[src/rtl/pipe_hazard_ctrl.sv]
// pipe_hazard_ctrl: pipeline register enables/flushes for freezes, branches, load-use and halt/drain.
module pipe_hazard_ctrl #(
  parameter int BR_PENALTY = 1,
  parameter int CNT_W = 16,
  parameter int REG_W = 5
) (
  input  logic             clk,
  input  logic             rst_n,
  input  logic [REG_W-1:0] id_rs1,
  input  logic [REG_W-1:0] id_rs2,
  input  logic             id_use_rs1,
  input  logic             id_use_rs2,
  input  logic             ex_is_load,
  input  logic [REG_W-1:0] ex_rd,
  input  logic             br_taken,
  input  logic             mem_busy,
  input  logic             halt_req,
  input  logic             resume,
  input  logic             cnt_clr,
  output logic             pc_en,
  output logic             en_ifid,
  output logic             en_idex,
  output logic             en_exmem,
  output logic             en_memwb,
  output logic             flush_ifid,
  output logic             flush_idex,
  output logic             halted,
  output logic [CNT_W-1:0] stall_cnt
);
  typedef enum logic [1:0] {RUN, BRFLUSH, DRAIN, HALT} state_t;
  state_t state_q, state_d;
  logic [3:0] pen_q, pen_d;
  logic [1:0] drain_q, drain_d;
  logic [CNT_W-1:0] cnt_q, cnt_d;
  logic lu, stall;
  assign lu = ex_is_load & ex_rd != '0 &
              ((id_use_rs1 & id_rs1 == ex_rd) | (id_use_rs2 & id_rs2 == ex_rd));
  always_comb begin
    state_d = state_q;
    pen_d = pen_q;
    drain_d = drain_q;
    {pc_en, en_ifid, en_idex, en_exmem, en_memwb} = '1;
    {flush_ifid, flush_idex, halted, stall} = '0;
    if (state_q == HALT) begin
      {pc_en, en_ifid, en_idex, en_exmem, en_memwb} = '0;
      halted = 1'b1;
      state_d = resume ? RUN : HALT;
    end else if (mem_busy) begin
      {pc_en, en_ifid, en_idex, en_exmem, en_memwb} = '0;
      stall = 1'b1;
    end else begin
      case (state_q)
        RUN: begin
          if (br_taken) begin
            {flush_ifid, flush_idex} = 2'b11;
            if (BR_PENALTY > 0) begin
              state_d = BRFLUSH;
              pen_d = 4'(BR_PENALTY);
            end
          end else if (lu) begin
            {pc_en, en_ifid, flush_idex, stall} = 4'b0011;
          end else if (halt_req) begin
            state_d = DRAIN;
            drain_d = 2'd3;
          end
        end
        BRFLUSH: begin
          flush_ifid = 1'b1;
          pen_d = pen_q - 4'd1;
          state_d = pen_q == 4'd1 ? RUN : BRFLUSH;
        end
        DRAIN: begin
          {pc_en, en_ifid, flush_idex, stall} = 4'b0011;
          drain_d = drain_q - 2'd1;
          state_d = drain_q == 2'd1 ? HALT : DRAIN;
        end
        default: ;
      endcase
    end
    // reset must hold the pipeline frozen with bubbles regardless of state
    if (!rst_n) begin
      {pc_en, en_ifid, en_idex, en_exmem, en_memwb, halted} = '0;
      {flush_ifid, flush_idex} = 2'b11;
    end
  end
  assign cnt_d = cnt_clr ? '0 : (stall & ~&cnt_q) ? cnt_q + 1'b1 : cnt_q;
  assign stall_cnt = cnt_q;
  always_ff @(posedge clk or negedge rst_n) begin
    if (!rst_n) begin
      state_q <= RUN;
      pen_q <= '0;
      drain_q <= '0;
      cnt_q <= '0;
    end else begin
      state_q <= state_d;
      pen_q <= pen_d;
      drain_q <= drain_d;
      cnt_q <= cnt_d;
    end
  end
endmodule
[config.mk]
export PLATFORM = asap7
export DESIGN_NAME = pipe_hazard_ctrl
export DESIGN_NICKNAME = d
export VERILOG_FILES = /design/src/rtl/pipe_hazard_ctrl.sv
export SDC_FILE = /design/constraint.sdc
export NUM_CORES = 1
export LEC_CHECK = 0
export BUFFER_PORTS_ARGS = -buffer_cell BUFx2_ASAP7_75t_R
export CAP_MARGIN = 20
export CORE_MARGIN = 2
export CORE_UTILIZATION = 50
export CORNER = TC
export CTS_BUF_LIST = BUFx8_ASAP7_75t_R
export DETAILED_ROUTE_END_ITERATION = 7
export GPL_ROUTABILITY_DRIVEN = 1
export PLACE_DENSITY = 0.77
export RECOVER_POWER = 25
export SYNTH_ARGS = -nofsm -noshare
export SYNTH_HDL_FRONTEND = slang
export SYNTH_SLANG_ARGS = --single-unit
[constraint.sdc]
# times in ps, capacitances in fF
create_clock -name clk -period 510 [get_ports clk]
set_input_delay 76.5 -clock clk [delete_from_list [all_inputs] [get_ports clk]]
set_output_delay 76.5 -clock clk [all_outputs]
set_load 0.5 [all_outputs]
[asap7_excerpts/config.mk]
# Some lines of asap7/config.mk
# The design's config.mk overrides what is set with ?=.
export DONT_USE_CELLS          = *x1p*_ASAP7* *xp*_ASAP7*
export DONT_USE_CELLS          += SDF* ICG*
export PLACE_DENSITY ?= 0.60
export MIN_ROUTING_LAYER       ?= M2
export MIN_CLK_ROUTING_LAYER   ?= M4
export MAX_ROUTING_LAYER       ?= M7
[asap7_excerpts/tech.lef]
# Some lines of asap7/lef/asap7_tech_1x_201209.lef
LAYER M1
  TYPE ROUTING ;
  DIRECTION VERTICAL ;
  PITCH 0.036 ;
  WIDTH 0.018 ;
END M1
LAYER M2
  TYPE ROUTING ;
  DIRECTION HORIZONTAL ;
  WIDTH 0.018 ;
  PITCH 0.045 0.036 ;
END M2
LAYER M3
  TYPE ROUTING ;
  DIRECTION VERTICAL ;
  PITCH 0.036 ;
  WIDTH 0.018 ;
END M3
LAYER M4
  TYPE ROUTING ;
  DIRECTION HORIZONTAL ;
  PITCH 0.048 ;
  WIDTH 0.024 ;
END M4
LAYER M5
  TYPE ROUTING ;
  DIRECTION VERTICAL ;
  PITCH 0.048 ;
  WIDTH 0.024 ;
END M5
LAYER M6
  TYPE ROUTING ;
  DIRECTION HORIZONTAL ;
  PITCH 0.064 ;
  WIDTH 0.032 ;
END M6
LAYER M7
  TYPE ROUTING ;
  DIRECTION VERTICAL ;
  PITCH 0.064 ;
  WIDTH 0.032 ;
  TYPE ROUTING ;
  DIRECTION VERTICAL ;
END M7
# Some lines of asap7/lef/asap7sc7p5t_28_R_1x_220121a.lef
SITE asap7sc7p5t
  CLASS CORE ;
  SIZE 0.054 BY 0.270 ;
END asap7sc7p5t
[asap7_excerpts/setRC.tcl]
# Some lines of asap7/setRC.tcl
# kohm/um and fF/um, for estimates until the routed wires are extracted.
set_layer_rc -layer M2 -resistance 4.62311E-02 -capacitance 1.84542E-01
set_layer_rc -layer M3 -resistance 3.63251E-02 -capacitance 1.53955E-01
set_layer_rc -layer M4 -resistance 2.03083E-02 -capacitance 1.89434E-01
set_layer_rc -layer M5 -resistance 1.93005E-02 -capacitance 1.71593E-01
set_layer_rc -layer M6 -resistance 1.18619E-02 -capacitance 1.76146E-01
set_layer_rc -layer M7 -resistance 1.25311E-02 -capacitance 1.47030E-01
set_wire_rc -signal -resistance 3.23151E-02 -capacitance 1.73323E-01
set_wire_rc -clock -resistance 5.13971E-02 -capacitance 1.44549E-01
[asap7_excerpts/cells.lib]
/* An excerpt, not the whole library; the values are those that the flow read. Cells: for some kinds
   of gate, the type with the most instances after synthesis of run 1. Some cells of the worst setup
   path after layout of run 1 are included. Some of that path's arcs have their delay table, in
   full. Further tables are examples, with their first few index points only. Units and nominal
   conditions, the same in each file, are given once. Everything else is left out. */
/* asap7/lib/NLDM/asap7sc7p5t_AO_RVT_TT_nldm_211120.lib.gz */
library (asap7sc7p5t_AO_RVT_TT_nldm_211120) {
  delay_model : table_lookup;
  capacitive_load_unit (1,ff);
  leakage_power_unit : "1pW";
  time_unit : "1ps";
  voltage_unit : "1V";
  input_threshold_pct_fall : 50;
  input_threshold_pct_rise : 50;
  nom_temperature : 25;
  nom_voltage : 0.7;
  output_threshold_pct_fall : 50;
  output_threshold_pct_rise : 50;
  slew_lower_threshold_pct_fall : 10;
  slew_lower_threshold_pct_rise : 10;
  slew_upper_threshold_pct_fall : 90;
  slew_upper_threshold_pct_rise : 90;
  operating_conditions (PVT_0P7V_25C) {
    process : 1;
    temperature : 25;
    voltage : 0.7;
  }
  lu_table_template (delay_template_7x7_x1) {
    variable_1 : input_net_transition;
    variable_2 : total_output_net_capacitance;
  }
  cell (AO21x1_ASAP7_75t_R) {
    area : 0.08748;
    leakage_power () {
      value : 121.333;
    }
    pin (Y) {
      direction : output;
      function : "(A1 * A2) + (B)";
      timing () {
        related_pin : "A2";
        timing_sense : positive_unate;
        timing_type : combinational;
        cell_fall (delay_template_7x7_x1) {
          index_1 ("5, 10, 20, 40, 80, 160, 320");
          index_2 ("0.72, 1.44, 2.88, 5.76, 11.52, 23.04, 46.08");
          values ( \
            "18.8993, 21.9158, 27.1458, 36.7926, 55.5609, 92.9036, 167.492", \
            "20.3209, 23.341, 28.467, 38.1198, 56.8965, 94.2451, 168.837", \
            "23.3386, 26.3504, 31.5679, 41.2373, 60.0472, 97.4092, 171.982", \
            "28.2761, 31.4172, 36.8163, 46.514, 65.2414, 102.576, 177.176", \
            "35.1346, 38.3814, 43.853, 53.7463, 72.7057, 110.02, 184.604", \
            "44.605, 48.0888, 53.7249, 63.6852, 82.6602, 120.276, 195.039", \
            "57.8188, 61.7924, 67.9445, 78.1838, 97.1148, 134.594, 209.28" \
          );
        }
      }
    }
    pin (A1) {
      direction : input;
      capacitance : 0.556025;
    }
    pin (A2) {
      direction : input;
      capacitance : 0.57002;
    }
    pin (B) {
      direction : input;
      capacitance : 0.570737;
    }
  }
}
/* asap7/lib/NLDM/asap7sc7p5t_INVBUF_RVT_TT_nldm_220122.lib.gz */
library (asap7sc7p5t_INVBUF_RVT_TT_nldm_211120) {
  lu_table_template (delay_template_7x7_x1) {
    variable_1 : input_net_transition;
    variable_2 : total_output_net_capacitance;
  }
  power_lut_template (power_template_7x7_x1) {
    variable_1 : input_transition_time;
    variable_2 : total_output_net_capacitance;
  }
  cell (BUFx2_ASAP7_75t_R) {
    area : 0.0729;
    pin (Y) {
      direction : output;
      function : "A";
      timing () {
        related_pin : "A";
        timing_sense : positive_unate;
        timing_type : combinational;
        cell_rise (delay_template_7x7_x1) {
          index_1 ("5, 10, 20, 40, 80, 160, 320");
          index_2 ("1.44, 2.88, 5.76, 11.52, 23.04, 46.08, 92.16");
          values ( \
            "17.1391, 20.4947, 26.5415, 38.1179, 60.9729, 106.576, 197.685", \
            "18.9382, 22.2233, 28.3809, 39.8884, 62.7182, 108.327, 199.436", \
            "22.2077, 25.515, 31.5351, 43.0399, 65.9169, 111.526, 202.637", \
            "27.6291, 31.04, 37.1229, 48.6769, 71.4952, 117.088, 208.215", \
            "34.9755, 38.488, 44.615, 56.2311, 79.1033, 124.755, 215.846", \
            "44.65, 48.4698, 54.6971, 66.3408, 89.2373, 135.164, 226.117", \
            "56.8816, 61.3067, 67.9985, 79.7046, 102.412, 148.057, 239.265" \
          );
        }
      }
    }
    pin (A) {
      direction : input;
      capacitance : 0.534279;
    }
  }
  cell (INVx1_ASAP7_75t_R) {
    area : 0.04374;
    leakage_power () {
      value : 51.1588;
    }
    pin (Y) {
      direction : output;
      function : "!A";
      internal_power () {
        related_pin : "A";
        rise_power (power_template_7x7_x1) {
          index_1 ("5, 10");
          index_2 ("0.72, 1.44, 2.88");
          values ( \
            "0.121576, 0.124757, 0.126906", \
            "0.116237, 0.119238, 0.120157" \
          );
        }
      }
    }
    pin (A) {
      direction : input;
      capacitance : 0.619928;
    }
  }
}
/* asap7/lib/NLDM/asap7sc7p5t_SEQ_RVT_TT_nldm_220123.lib */
library (asap7sc7p5t_SEQ_RVT_TT_nldm_220123) {
  power_lut_template (passive_power_template_7x1) {
    variable_1 : input_transition_time;
  }
  cell (DFFASRHQNx1_ASAP7_75t_R) {
    area : 0.37908;
    leakage_power () {
      value : 288.555;
    }
    pin (QN) {
      direction : output;
      function : "IQN";
    }
    pin (CLK) {
      direction : input;
      capacitance : 0.462899;
      internal_power () {
        when : "(!D * !RESETN * !SETN * !QN)";
        rise_power (passive_power_template_7x1) {
          index_1 ("5, 10");
          values ( \
            "0.267014, 0.264108" \
          );
        }
      }
    }
    pin (D) {
      direction : input;
      capacitance : 0.561679;
    }
    pin (RESETN) {
      direction : input;
      capacitance : 0.73979;
    }
    pin (SETN) {
      direction : input;
      capacitance : 1.07945;
    }
    ff (IQN,IQNN) {
      clear : "!SETN";
      clocked_on : "CLK";
      next_state : "!D";
      preset : "!RESETN";
    }
  }
}
/* asap7/lib/NLDM/asap7sc7p5t_SIMPLE_RVT_TT_nldm_211120.lib.gz */
library (asap7sc7p5t_SIMPLE_RVT_TT_nldm_211120) {
  lu_table_template (delay_template_7x7_x1) {
    variable_1 : input_net_transition;
    variable_2 : total_output_net_capacitance;
  }
  cell (AND2x2_ASAP7_75t_R) {
    area : 0.08748;
    pin (Y) {
      direction : output;
      function : "(A * B)";
      timing () {
        related_pin : "B";
        timing_sense : positive_unate;
        timing_type : combinational;
        cell_fall (delay_template_7x7_x1) {
          index_1 ("5, 10, 20, 40, 80, 160, 320");
          index_2 ("1.44, 2.88, 5.76, 11.52, 23.04, 46.08, 92.16");
          values ( \
            "19.0076, 22.1021, 27.4, 37.0981, 55.9564, 93.4625, 168.359", \
            "20.6979, 23.8095, 29.1045, 38.8141, 57.6798, 95.1968, 170.106", \
            "24.3725, 27.4639, 32.7735, 42.4365, 61.305, 98.8263, 173.737", \
            "30.8326, 34.0313, 39.3245, 49.0644, 67.8802, 105.382, 180.273", \
            "39.9316, 43.3393, 48.9381, 58.8166, 77.7734, 115.191, 190.062", \
            "52.7046, 56.5145, 62.5248, 72.6568, 91.5942, 129.17, 203.843", \
            "70.514, 74.9035, 81.5415, 92.181, 111.274, 148.692, 223.792" \
          );
        }
      }
    }
    pin (A) {
      direction : input;
      capacitance : 0.483326;
    }
    pin (B) {
      direction : input;
      capacitance : 0.526322;
    }
  }
}
After elaboration in Yosys (flattened, before gate mapping):

Cells that the tools add are included.

* bits in registers: 24
* bits of input ports: 25
* word-level logic and storage cells: 83
* output and inout bits: 24

* reduce and logical (&&, ||, !) cells: 11
* bitwise gates (word level): 8
* $add $sub $neg: 3
* eq/ne operators: 14
* mux-type cells: 43

Operator list (count)
* two-way mux 16 bit: 2
* two-way mux 1 bit: 24
* two-way mux 2 bit: 9
* adder 16 x 1 -> 16 bit (second input constant): 1
* AND reduction 16 bit: 1
* == test 5 bit: 2
* != test 2 bit (second input constant): 4
* != test 4 bit (second input constant): 2
* one-hot mux 1 bit (2 select lines): 4
* one-hot mux 4 bit (2 select lines): 1
* AND reduction 4 bit: 2
* one-hot mux 2 bit (3 select lines): 1
* AND reduction 6 bit: 1
* nonzero test 2 bit: 3
* AND 1 bit: 5
* nonzero test 5 bit: 1
* == test 2 x 1 -> 1 bit (second input constant): 2
* == test 2 bit (second input constant): 2
* == test 4 x 1 -> 1 bit (second input constant): 1
* two-way mux 4 bit: 1
* one-hot mux 2 bit (2 select lines): 1
* nonzero test 4 bit: 1
* subtractor 4 x 1 -> 4 bit (second input constant): 1
* zero test 2 bit: 1
* other kinds (5): 6

Longest topological paths before layout:

Gate-level depths: netlist of run 1.

* depth after elaboration: 12
* mapped depth: 7
* gate-level depth less buffers: 6

Worst setup path before layout of run 1:

No wires, ideal clock.

* kind: input port to output port
* start point: input port id_rs2[1]
* end point: output port flush_idex
* arrival: 240.2 ps
* slack: 193.3 ps
* stages on the path: 6
* cells stage by stage: XNOR2x2 -> AND2x2 -> AO32x2 -> AND2x2 -> OR3x1 -> AO21x1

* longest elaborated chain between the ends: 10

Ends and longest elaborated chain
* from (decl): RTL line 10 `input logic [REG_W-1:0] id_rs2,`
* == test 5 bit: RTL line 37 `((id_use_rs1 & id_rs1 == ex_rd) | (id_use_rs2 & id_rs2 == ex_rd));`
* AND 1 bit: RTL line 37
* bitwise OR 1 bit: RTL line 37
* AND 1 bit: RTL line 36 `assign lu = ex_is_load & ex_rd != '0 &`
* two-way mux 1 bit: RTL line 60 `end else if (lu) begin`
* two-way mux 1 bit: RTL line 54 `if (br_taken) begin`
* one-hot mux 1 bit (2 select lines): RTL line 52 `case (state_q)`
* two-way mux 1 bit: RTL line 48 `end else if (mem_busy) begin`
* two-way mux 1 bit: RTL line 44 `if (state_q == HALT) begin`
* two-way mux 1 bit: RTL line 81 `if (!rst_n) begin`
* to (decl): RTL line 26 `output logic flush_idex,`

No other way between the ends.

Worst setup path in the final report of run 1:

* start point: input port ex_rd[1]
* end point: output port flush_idex

* longest elaborated chain between the ends: 10
* elaborated cells between the ends (all ways): 14
* those cells by class: 2 x eq/ne; 6 x mux; 5 x bitwise; 1 x reduce/logical

Ends and longest elaborated chain
* from (decl): RTL line 14 `input logic [REG_W-1:0] ex_rd,`
* == test 5 bit: RTL line 37
* AND 1 bit: RTL line 37
* bitwise OR 1 bit: RTL line 37
* AND 1 bit *: RTL line 36
* two-way mux 1 bit *: RTL line 60
* two-way mux 1 bit *: RTL line 54
* one-hot mux 1 bit (2 select lines) *: RTL line 52
* two-way mux 1 bit *: RTL line 48
* two-way mux 1 bit *: RTL line 44
* two-way mux 1 bit *: RTL line 81

Mark *: on every way between the ends. The rest lies on a longest branch, timed or not.

Cells and area after synthesis of run 1, for the excerpt's cell types:

Instances and area
* INVx1: count 32, area 1.400 um^2
* DFFASRHQNx1: count 24, area 9.098 um^2
* AO21x1: count 14, area 1.225 um^2
* AND2x2: count 6, area 0.525 um^2
* BUFx2: count 5, area 0.364 um^2
* other types (27): count 108, area 11.956 um^2
* total: count 189, area 24.567 um^2

Slew, load and delay along the final worst setup path of run 1:

With extracted wires. A load is pins plus wire; the timer also models wire resistance, so a delay can differ from the table's value at that load.

* kind: input port to output port
* arrival at the input port: 76.5 ps

Arcs
* BUFx2: timing arc A->Y, edge in and out rise->rise, input wire delay 0.1 ps, input slew 0.2 ps, output load 2.71 fF, arc delay 18.3 ps, output arrival 94.9 ps
* XNOR2x2: timing arc A->Y, edge in and out rise->fall, input wire delay 0.2 ps, input slew 16.2 ps, output load 0.55 fF, arc delay 35.1 ps, output arrival 130.2 ps
* AND2x2: timing arc B->Y, edge in and out fall->fall, input wire delay 0.0 ps, input slew 8.9 ps, output load 0.46 fF, arc delay 18.2 ps, output arrival 148.4 ps
* AO32x2: timing arc B2->Y, edge in and out fall->fall, input wire delay 0.0 ps, input slew 6.8 ps, output load 3.31 fF, arc delay 41.3 ps, output arrival 189.8 ps
* AND2x2: timing arc A->Y, edge in and out fall->fall, input wire delay 0.2 ps, input slew 21.3 ps, output load 2.28 fF, arc delay 27.6 ps, output arrival 217.6 ps
* OR3x1: timing arc C->Y, edge in and out fall->fall, input wire delay 0.2 ps, input slew 13.1 ps, output load 0.64 fF, arc delay 29.3 ps, output arrival 247.1 ps
* AO21x1: timing arc A2->Y, edge in and out fall->fall, input wire delay 0.0 ps, input slew 11.8 ps, output load 0.61 fF, arc delay 20.4 ps, output arrival 267.5 ps
* BUFx2: timing arc A->Y, edge in and out fall->fall, input wire delay 0.0 ps, input slew 9.7 ps, output load 0.74 fF, arc delay 18.5 ps, output arrival 286.1 ps

* arrival: 286.2 ps
* required time: 433.5 ps
* slack: 147.3 ps

==> results_tabular.tex, run 1 <==
\begin{tabular}{lr}
\hline
Metric & Value \\
\hline
\multicolumn{2}{l}{\textbf{Logic synthesis}} \\
FF+latch count, synth & 24 \\
Proportion of synthesized flip-flops having asynchronous set or reset & between 90\% and 100\% \\
Area share of the largest cell type after synthesis & 37.0\% \\
Total of warnings raised by yosys & 1 \\
Adder-Cell Fraction of Synth Area & 0\% \\
Post-synthesis cell type count & 32 \\
Post-synthesis compound-gate area fraction & between 20 and 25\% \\
Commonest cells post-synth & INVx1\_ASAP7\_75t\_R, DFFASRHQNx1\_ASAP7\_75t\_R, AO21x1\_ASAP7\_75t\_R, OA211x2\_ASAP7\_75t\_R, XNOR2x2\_ASAP7\_75t\_R \\
Synthesized area divided by synthesized cell count & between 0.1 and 0.15 um2 \\
Xor and xnor area share after synthesis & 6.53\% \\
Share of synthesized area occupied by flip-flops and latches & a little under two fifths \\
Dominant combinational cell family by area after synthesis & compound AO/OA/AOI/OAI gates \\
Prevailing post-synth register cell & DFFASRHQNx1\_ASAP7\_75t\_R \\
Synth area leaders & DFFASRHQNx1\_ASAP7\_75t\_R, XNOR2x2\_ASAP7\_75t\_R, INVx1\_ASAP7\_75t\_R, OA211x2\_ASAP7\_75t\_R, AO21x1\_ASAP7\_75t\_R \\
Dominant cell type by area after synthesis & DFFASRHQNx1\_ASAP7\_75t\_R \\
Post-synthesis simple-gate area fraction & between 20\% and 30\% \\
Cell with the most instances after synthesis & INVx1\_ASAP7\_75t\_R \\
Post-synthesis instance area & 24.6 um2 \\
Post-Synthesis Cells & $\sim$190 \\
\multicolumn{2}{l}{\textbf{Worst hold path}} \\
Hold Crit Class & in -> reg \\
Launch instance of the worst min-delay path & resume \\
\multicolumn{2}{l}{\textbf{Placement}} \\
Count of input and output buffers & between 40 and 50 \\
Estimated wirelength of the detail-placed design & $\sim$430 um \\
Routability congestion estimate & around 0.55 \\
\multicolumn{2}{l}{\textbf{Clock network}} \\
PostCTS Resize Cnt & 0 \\
CTS clock-pin slew for the worst setup and hold paths & roughly 16 ps \\
Number of H-tree levels & 1 \\
Setup repair bufs after CTS & 0 \\
Clock sink total & 24 \\
Insertion delay of the later-clocked pin in the worst-skew pair & between 40 and 50 ps \\
Number of clock buffers inserted by TritonCTS & 3 \\
Root buffer cell & BUFx8\_ASAP7\_75t\_R \\
Number of buffers inserted by hold repair at cts & 0 \\
TritonCTS clock tree & done \\
Maximum number of buffers from clock root to sink & 2 \\
\multicolumn{2}{l}{\textbf{STA}} \\
Max-slew violation count & 0 \\
Final total negative setup slack & 0 ps \\
Final-layout worst hold slack & between 40 and 50 ps \\
Final period util & 71.1\% \\
Clock Skew & $\sim$2.3 ps \\
Worst relative slew slack & a little over three fifths \\
Worst Tran Pin Value & 118 ps \\
Tmin final & around 360 ps \\
RSZ-0062 raised after global routing & no \\
Final setup viols & 0 \\
Upper clock frequency limit & approximately 2800 MHz \\
Count of final hold-check violations & 0 \\
\multicolumn{2}{l}{\textbf{Worst setup path}} \\
Critical register-to-register path startpoint & state\_q[1] \\
Buf+Inv Stages, Crit Path & 2 \\
Crit path capture type & primary output \\
Series of cell instances along the critical path & BUFx2 -> XNOR2x2 -> AND2x2 -> AO32x2 -> AND2x2 -> OR3x1 -> AO21x1 -> BUFx2 \\
Cell at the slowest stage of the critical path & AO32x2\_ASAP7\_75t\_R \\
Crit-path leading delay family & simple AND/OR/NAND/NOR gates \\
Critical Path Start & ex\_rd[1] \\
CP arrival & 286 ps \\
Nature of the critical path startpoint & input pin \\
Critical path class & in -> out \\
Highest cell delay on the worst timing path & between 40 and 50 ps \\
Biggest fanout along the worst timing path & 4 \\
Req. time, crit path & between 400 and 500 ps \\
\multicolumn{2}{l}{\textbf{Finish}} \\
Total area of sequential cells & around 9 um2 \\
Footprint of the multi-input gates & 13.4 um2 \\
Proportion of layout cells with a drive suffix above 1 & 38.8\% \\
Layout-stage area growth over the synthesis result & 25.5\% \\
Number of antenna cells inserted & 0 \\
Number of fill cells in the layout & 285 \\
\# nets final & 284 \\
\multicolumn{2}{l}{\textbf{Route}} \\
Via density per instance & 6.42 \\
Count of nets left with antenna violations after detail routing & 0 \\
M4 wire length & 56 um \\
Number of optimization iterations in the first detailed-route pass & 3 \\
DRT M2 WL & around 190 um \\
Sum of M3 wire segment lengths after detailed routing & between 200 and 250 um \\
Average wire per cell in the routed design & 1.68 um \\
Top routing layer used & M5 \\
Aggregate routed wire length & between 500 and 600 um \\
Starting DRT DRC Count & 59 \\
Routed vias & around 2000 \\
DRC errors left & 0 \\
\multicolumn{2}{l}{\textbf{Floorplan}} \\
Count of boundary I/O pins & 49 \\
Core area & about 47 um2 \\
Chip width & approximately 11 um \\
Starting utilization of the core area & between 50\% and 60\% \\
DIE HEIGHT & around 11 um \\
Core Rows & 25 \\
Die footprint & roughly 120 um2 \\
\multicolumn{2}{l}{\textbf{Power}} \\
Clock power frac & roughly a quarter \\
Cell area power density & 5540 nW/um2 \\
Power dissipated by switching net loads & 0.0000603 W \\
Static Leakage & between 20 and 25 nW \\
Switching share of total power & approximately a third \\
Relative contribution of combinational cells to total power & 35.9\% \\
Register share of total power & 38.4\% \\
Largest voltage drop on the vdd net & 0.00175 V \\
Cell internal pwr & approximately 0.00011 W \\
\multicolumn{2}{l}{\textbf{Global route}} \\
Overall overflow remaining after global route & 0 \\
Number of global-route vias before repair & around 1800 \\
Largest net degree at the start of global routing & 28 \\
Total Routing Usage GR & under 10\% \\
First-pass GRT wire length & 858 um \\
\multicolumn{2}{l}{\textbf{Flow run}} \\
Number of maximum-capacitance constraint violations & 0 \\
\multicolumn{2}{l}{\textbf{Status}} \\
Run status & finished clean \\
\hline
\end{tabular}
[worst reg2reg max path, stage delays in order (launching register included)]
cell and delay (ps):
DFFASRHQNx1_ASAP7_75t_R 85, INVx1_ASAP7_75t_R 36, AND2x2_ASAP7_75t_R 32, AO21x1_ASAP7_75t_R 24
AOI21x1_ASAP7_75t_R 27, BUFx10_ASAP7_75t_R 40, OR5x1_ASAP7_75t_R 49, NAND2x1_ASAP7_75t_R 13
[cell type report]
class / instances / area share, %
multi-input cells: 125 / 43.5
flip-flops and latches: 24 / 29.5
repair buffers: 49 / 12.0
well taps: 50 / 4.73
inverters: 32 / 4.54
tie cells: 24 / 3.40
clock buffers: 4 / 2.27
[final timing paths]
path | depth (start not counted) | slack (ps) | end
max in group asynchronous | 1 | 436 | stall_cnt[11]
worst max-delay path | 8 | 147 | flush_idex
worst min-delay path | 2 | 42 | state_q[1]
worst max register to register | 7 | 188 | stall_cnt[13]
worst min register to register | 1 | 62 | stall_cnt[15]
min in group asynchronous | 1 | 45 | stall_cnt[7]
[cells by family after synthesis]
| family | count (synthesis) |
|---|---|
| simple gates | 61 |
| xor+xnor | 10 |
| flops | 24 |
| other cells | 1 |
| compound gates | 54 |
| buf+inv | 39 |
[layout by cell type, fill, tap and decap left out, types with 2 or more instances in the layout]
master and n:
AND2x2_ASAP7_75t_R 6, AND3x1_ASAP7_75t_R 8, AND4x1_ASAP7_75t_R 5, AO21x1_ASAP7_75t_R 14
AO22x1_ASAP7_75t_R 2, AO32x1_ASAP7_75t_R 2, AOI21x1_ASAP7_75t_R 4, AOI22x1_ASAP7_75t_R 3
BUFx2_ASAP7_75t_R 48, BUFx8_ASAP7_75t_R 4, DFFASRHQNx1_ASAP7_75t_R 24, INVx1_ASAP7_75t_R 32
NAND2x1_ASAP7_75t_R 7, NOR2x1_ASAP7_75t_R 6, OA211x2_ASAP7_75t_R 11, OA21x2_ASAP7_75t_R 6
OAI21x1_ASAP7_75t_R 9, OR2x2_ASAP7_75t_R 7, OR3x1_ASAP7_75t_R 9, OR4x1_ASAP7_75t_R 5
OR5x1_ASAP7_75t_R 3, TIEHIx1_ASAP7_75t_R 24, XNOR2x2_ASAP7_75t_R 10
[flip-flops by register name (all words and copies together), names as in the netlist]
| name | flops |
|---|---|
| drain_q | 2 |
| state_q | 2 |
| pen_q | 4 |
| stall_cnt | 16 |
[power groups by stage]
stage	clock (W)	combinational (W)	sequential (W)
4_1_cts	0.0000444	0.0000613	0.0000655
2_1_floorplan	0	0.0000536	0.0000622
6_report	0.0000439	0.0000613	0.0000655
3_5_place_dp	0	0.0000612	0.0000666
5_1_grt	0.0000463	0.0000646	0.0000664
3_3_place_gp	0	0.0000590	0.0000665
[layer usage]
metal | up-vias | global-route usage, %
M7 | - | 0
M6 | 0 | 0
M5 | 0 | 1.75
M4 | 27 | 2.59
M3 | 117 | 10.4
M2 | 1064 | 10.9
M1 | 768 | -
[through the flow]
stage	utilization [%]	setup WS, ps	area [um2]	cells	power [W]
finish	66.1	147	30.8	308	0.000171
global route	66.1	140	30.8	308	0.000177
CTS	66.1	146	30.8	308	0.000171
detailed placement	64.6	147	30.1	304	0.000128
global placement	64.2	141	29.9	303	0.000125
floorplan	-	193	25.6	212	0.000116
Power figures use the tool's default switching activity.
==> run 2, diff against run 1 <==
--- a/config.mk
+++ b/config.mk
@@ -13,7 +13,7 @@
 export CTS_BUF_LIST = BUFx8_ASAP7_75t_R
 export DETAILED_ROUTE_END_ITERATION = 7
 export GPL_ROUTABILITY_DRIVEN = 1
-export PLACE_DENSITY = 0.77
+export PLACE_DENSITY = 0.79
 export RECOVER_POWER = 25
 export SYNTH_ARGS = -nofsm -noshare
 export SYNTH_HDL_FRONTEND = slang
==> constraint.sdc (replaced) <==
# times in ps, capacitances in fF
create_clock -name clk -period 310 [get_ports clk]
set_input_delay 46.5 -clock clk [delete_from_list [all_inputs] [get_ports clk]]
set_output_delay 46.5 -clock clk [all_outputs]
set_load 0.5 [all_outputs]
==> results_tabular.tex, run 2 (synthesis results as in run 1) <==
\begin{tabular}{lr}
\hline
Metric & Value \\
\hline
\multicolumn{2}{l}{\textbf{Status}} \\
Run status & finished clean (unchanged) \\
\multicolumn{2}{l}{\textbf{Power}} \\
Cell area power density & 8730 nW/um2 (was 5540 nW/um2) \\
Clock power frac & 21.9\% (was 25.7\%) \\
Static Leakage & 25.0 nW (was 23.6 nW) \\
Register share of total power & 37.4\% (was 38.4\%) \\
Cell internal pwr & 0.000175 W (was 0.000110 W) \\
Largest voltage drop on the vdd net & 0.00256 V (was 0.00175 V) \\
Relative contribution of combinational cells to total power & 40.7\% (was 35.9\%) \\
Switching share of total power & 36.4\% (was 35.3\%) \\
Power dissipated by switching net loads & 0.000100 W (was 0.0000603 W) \\
\multicolumn{2}{l}{\textbf{Finish}} \\
Proportion of layout cells with a drive suffix above 1 & 40.8\% (was 38.8\%) \\
Commonest non-fill, non-tap cells in the layout & BUFx2\_ASAP7\_75t\_R, INVx1\_ASAP7\_75t\_R, DFFASRHQNx1\_ASAP7\_75t\_R, TIEHIx1\_ASAP7\_75t\_R, AO21x1\_ASAP7\_75t\_R (unchanged) \\
Final instance area & 31.5 um2 (was 30.8 um2) \\
Commonest non-fill, non-tap cell in the layout & BUFx2\_ASAP7\_75t\_R (unchanged) \\
Core utilization of the finished layout & 67.4\% (was 66.1\%) \\
Number of antenna cells inserted & 0 (unchanged) \\
Number of fill cells in the layout & 263 (was 285) \\
Flip-flop count of the largest register, all copies and words added & 16 (unchanged) \\
Total area of sequential cells & 9.10 um2 (unchanged) \\
Layout-stage area growth over the synthesis result & 28.1\% (was 25.5\%) \\
Post-layout instance count excluding filler cells & 317 (was 308) \\
\# nets final & 294 (was 284) \\
Footprint of the multi-input gates & 13.4 um2 (unchanged) \\
\multicolumn{2}{l}{\textbf{Clock network}} \\
Number of H-tree levels & 1 (unchanged) \\
PostCTS Resize Cnt & 0 (unchanged) \\
Clock sink total & 24 (unchanged) \\
Maximum number of buffers from clock root to sink & 2 (unchanged) \\
Root buffer cell & BUFx8\_ASAP7\_75t\_R (unchanged) \\
Setup repair bufs after CTS & 0 (unchanged) \\
Number of buffers inserted by hold repair at cts & 0 (unchanged) \\
Number of clock buffers inserted by TritonCTS & 3 (unchanged) \\
Insertion delay of the later-clocked pin in the worst-skew pair & 45 ps (was 46 ps) \\
CTS clock-pin slew for the worst setup and hold paths & 15 ps (was 16 ps) \\
TritonCTS clock tree & done (unchanged) \\
\multicolumn{2}{l}{\textbf{Worst setup path}} \\
Critical path class & in -> out (unchanged) \\
Critical Path Start & ex\_rd[1] (unchanged) \\
Crit path capture type & primary output (unchanged) \\
CP arrival & 256 ps (was 286 ps) \\
Cell at the slowest stage of the critical path & AO32x2\_ASAP7\_75t\_R (unchanged) \\
Buf+Inv Stages, Crit Path & 2 (unchanged) \\
Series of cell instances along the critical path & BUFx2 -> XNOR2x2 -> AND2x2 -> AO32x2 -> AND2x2 -> OR3x1 -> AO21x1 -> BUFx2 (unchanged) \\
Nature of the critical path startpoint & input pin (unchanged) \\
Highest cell delay on the worst timing path & 41 ps (about the same) \\
Critical register-to-register path startpoint & stall\_cnt[2] (was state\_q[1]) \\
Biggest fanout along the worst timing path & 4 (unchanged) \\
Crit-path leading delay family & simple AND/OR/NAND/NOR gates (unchanged) \\
Req. time, crit path & 264 ps (was 434 ps) \\
\multicolumn{2}{l}{\textbf{Global route}} \\
First-pass GRT wire length & 912 um (was 858 um) \\
Largest net degree at the start of global routing & 25 (was 28) \\
Most Used Layer, Global Route & M3 (was M2) \\
Number of global-route vias before repair & 1958 (was 1792) \\
GR M3 Demand/Resource & 11.8\% (was 10.4\%) \\
Total Routing Usage GR & 5.62\% (was 5.28\%) \\
Overall overflow remaining after global route & 0 (unchanged) \\
GR Util M2 & 10.7\% (was 10.9\%) \\
Global Route M4 Usage & 2.79\% (was 2.59\%) \\
\multicolumn{2}{l}{\textbf{Floorplan}} \\
Chip width & 11.0 um (unchanged) \\
Count of boundary I/O pins & 49 (unchanged) \\
Die footprint & 121 um2 (unchanged) \\
Starting utilization of the core area & 52.7\% (unchanged) \\
Core Rows & 25 (unchanged) \\
DIE HEIGHT & 11.0 um (unchanged) \\
Core area & 46.7 um2 (unchanged) \\
\multicolumn{2}{l}{\textbf{Route}} \\
Aggregate routed wire length & 562 um (was 518 um) \\
Count of nets left with antenna violations after detail routing & 0 (unchanged) \\
Routed vias & 2003 (was 1976) \\
DRC errors left & 0 (unchanged) \\
Via density per instance & 6.32 (was 6.42) \\
Number of optimization iterations in the first detailed-route pass & 3 (unchanged) \\
Starting DRT DRC Count & 30 (was 59) \\
Average wire per cell in the routed design & 1.77 um (was 1.68 um) \\
\multicolumn{2}{l}{\textbf{STA}} \\
Worst relative slew slack & 66.5\% (was 63.2\%) \\
Tmin final & between 300 and 400 ps \\
Clock Skew & 2.15 ps (was 2.26 ps) \\
Upper clock frequency limit & approximately 3300 MHz \\
RSZ-0062 raised after global routing & no (unchanged) \\
Worst Setup Slack, final & 7.30 ps (was 147 ps) \\
Worst Tran Pin Value & 107 ps (was 118 ps) \\
Final total negative setup slack & 0 ps (unchanged) \\
Final setup viols & 0 (unchanged) \\
Max-slew violation count & 0 (unchanged) \\
Final period util & between 90\% and 100\% \\
Count of final hold-check violations & 0 (unchanged) \\
\multicolumn{2}{l}{\textbf{Placement}} \\
Placed cell areas & 31.0 um2 (was 30.1 um2) \\
Estimated wirelength of the detail-placed design & 461 um (was 429 um) \\
Placed cell count & 314 (was 304) \\
Count of input and output buffers & 48 (unchanged) \\
Worst setup slack after placement & 7.31 ps (was 147 ps) \\
Routability congestion estimate & 0.541 (was 0.551) \\
\multicolumn{2}{l}{\textbf{Worst hold path}} \\
Launch instance of the worst min-delay path & resume (unchanged) \\
Hold Crit Class & in -> reg (unchanged) \\
\multicolumn{2}{l}{\textbf{Flow run}} \\
Number of maximum-capacitance constraint violations & 0 (unchanged) \\
\hline
\end{tabular}
==> run 2: worst paths after layout <==
kind                       slack [ps]             to  cells past startpoint
min in group asynchronous          39   stall_cnt[6]                      2
max in group asynchronous         244       pen_q[2]                      2
max reg2reg                        19  stall_cnt[13]                      5
min                                14     state_q[1]                      2
max                                 7     flush_idex                      8
min reg2reg                        61  stall_cnt[15]                      1
==> run 2: power by group through the flow <==
stage	Clock, W	Combinational [W]	Sequential (W)
final	0.0000602	0.000112	0.000103
after global routing	0.0000638	0.000117	0.000104
after CTS	0.0000607	0.000112	0.000103
after detailed placement	0	0.000111	0.000104
after global placement	0	0.000110	0.000104
after floorplan	0	0.0000882	0.000102
==> run 2: metal layers <==
layer | up-vias | routed length, um
M3 | 132 | 279
M5 | 0 | 25
M7 | - | 0
M2 | 1056 | 184
M1 | 787 | -
M4 | 28 | 73
M6 | 0 | 0
==> run 2: area by class of cell <==
class	instances	area share (%)
inverters	32	4.45
tie cells	24	3.34
multi-input cells	125	42.7
well taps	50	4.63
flip-flops and latches	24	28.9
clock buffers	3	1.67
repair buffers	59	14.3
==> run 2: metrics by stage <==
| stage | power, W | hold WS (ps) |
|---|---|---|
| 2_1_floorplan | 0.000191 | 25.3 |
| 3_3_place_gp | 0.000214 | 62.0 |
| 3_5_place_dp | 0.000215 | 61.4 |
| 4_1_cts | 0.000275 | 12.7 |
| 5_1_grt | 0.000284 | 12.9 |
| 6_report | 0.000275 | 13.6 |
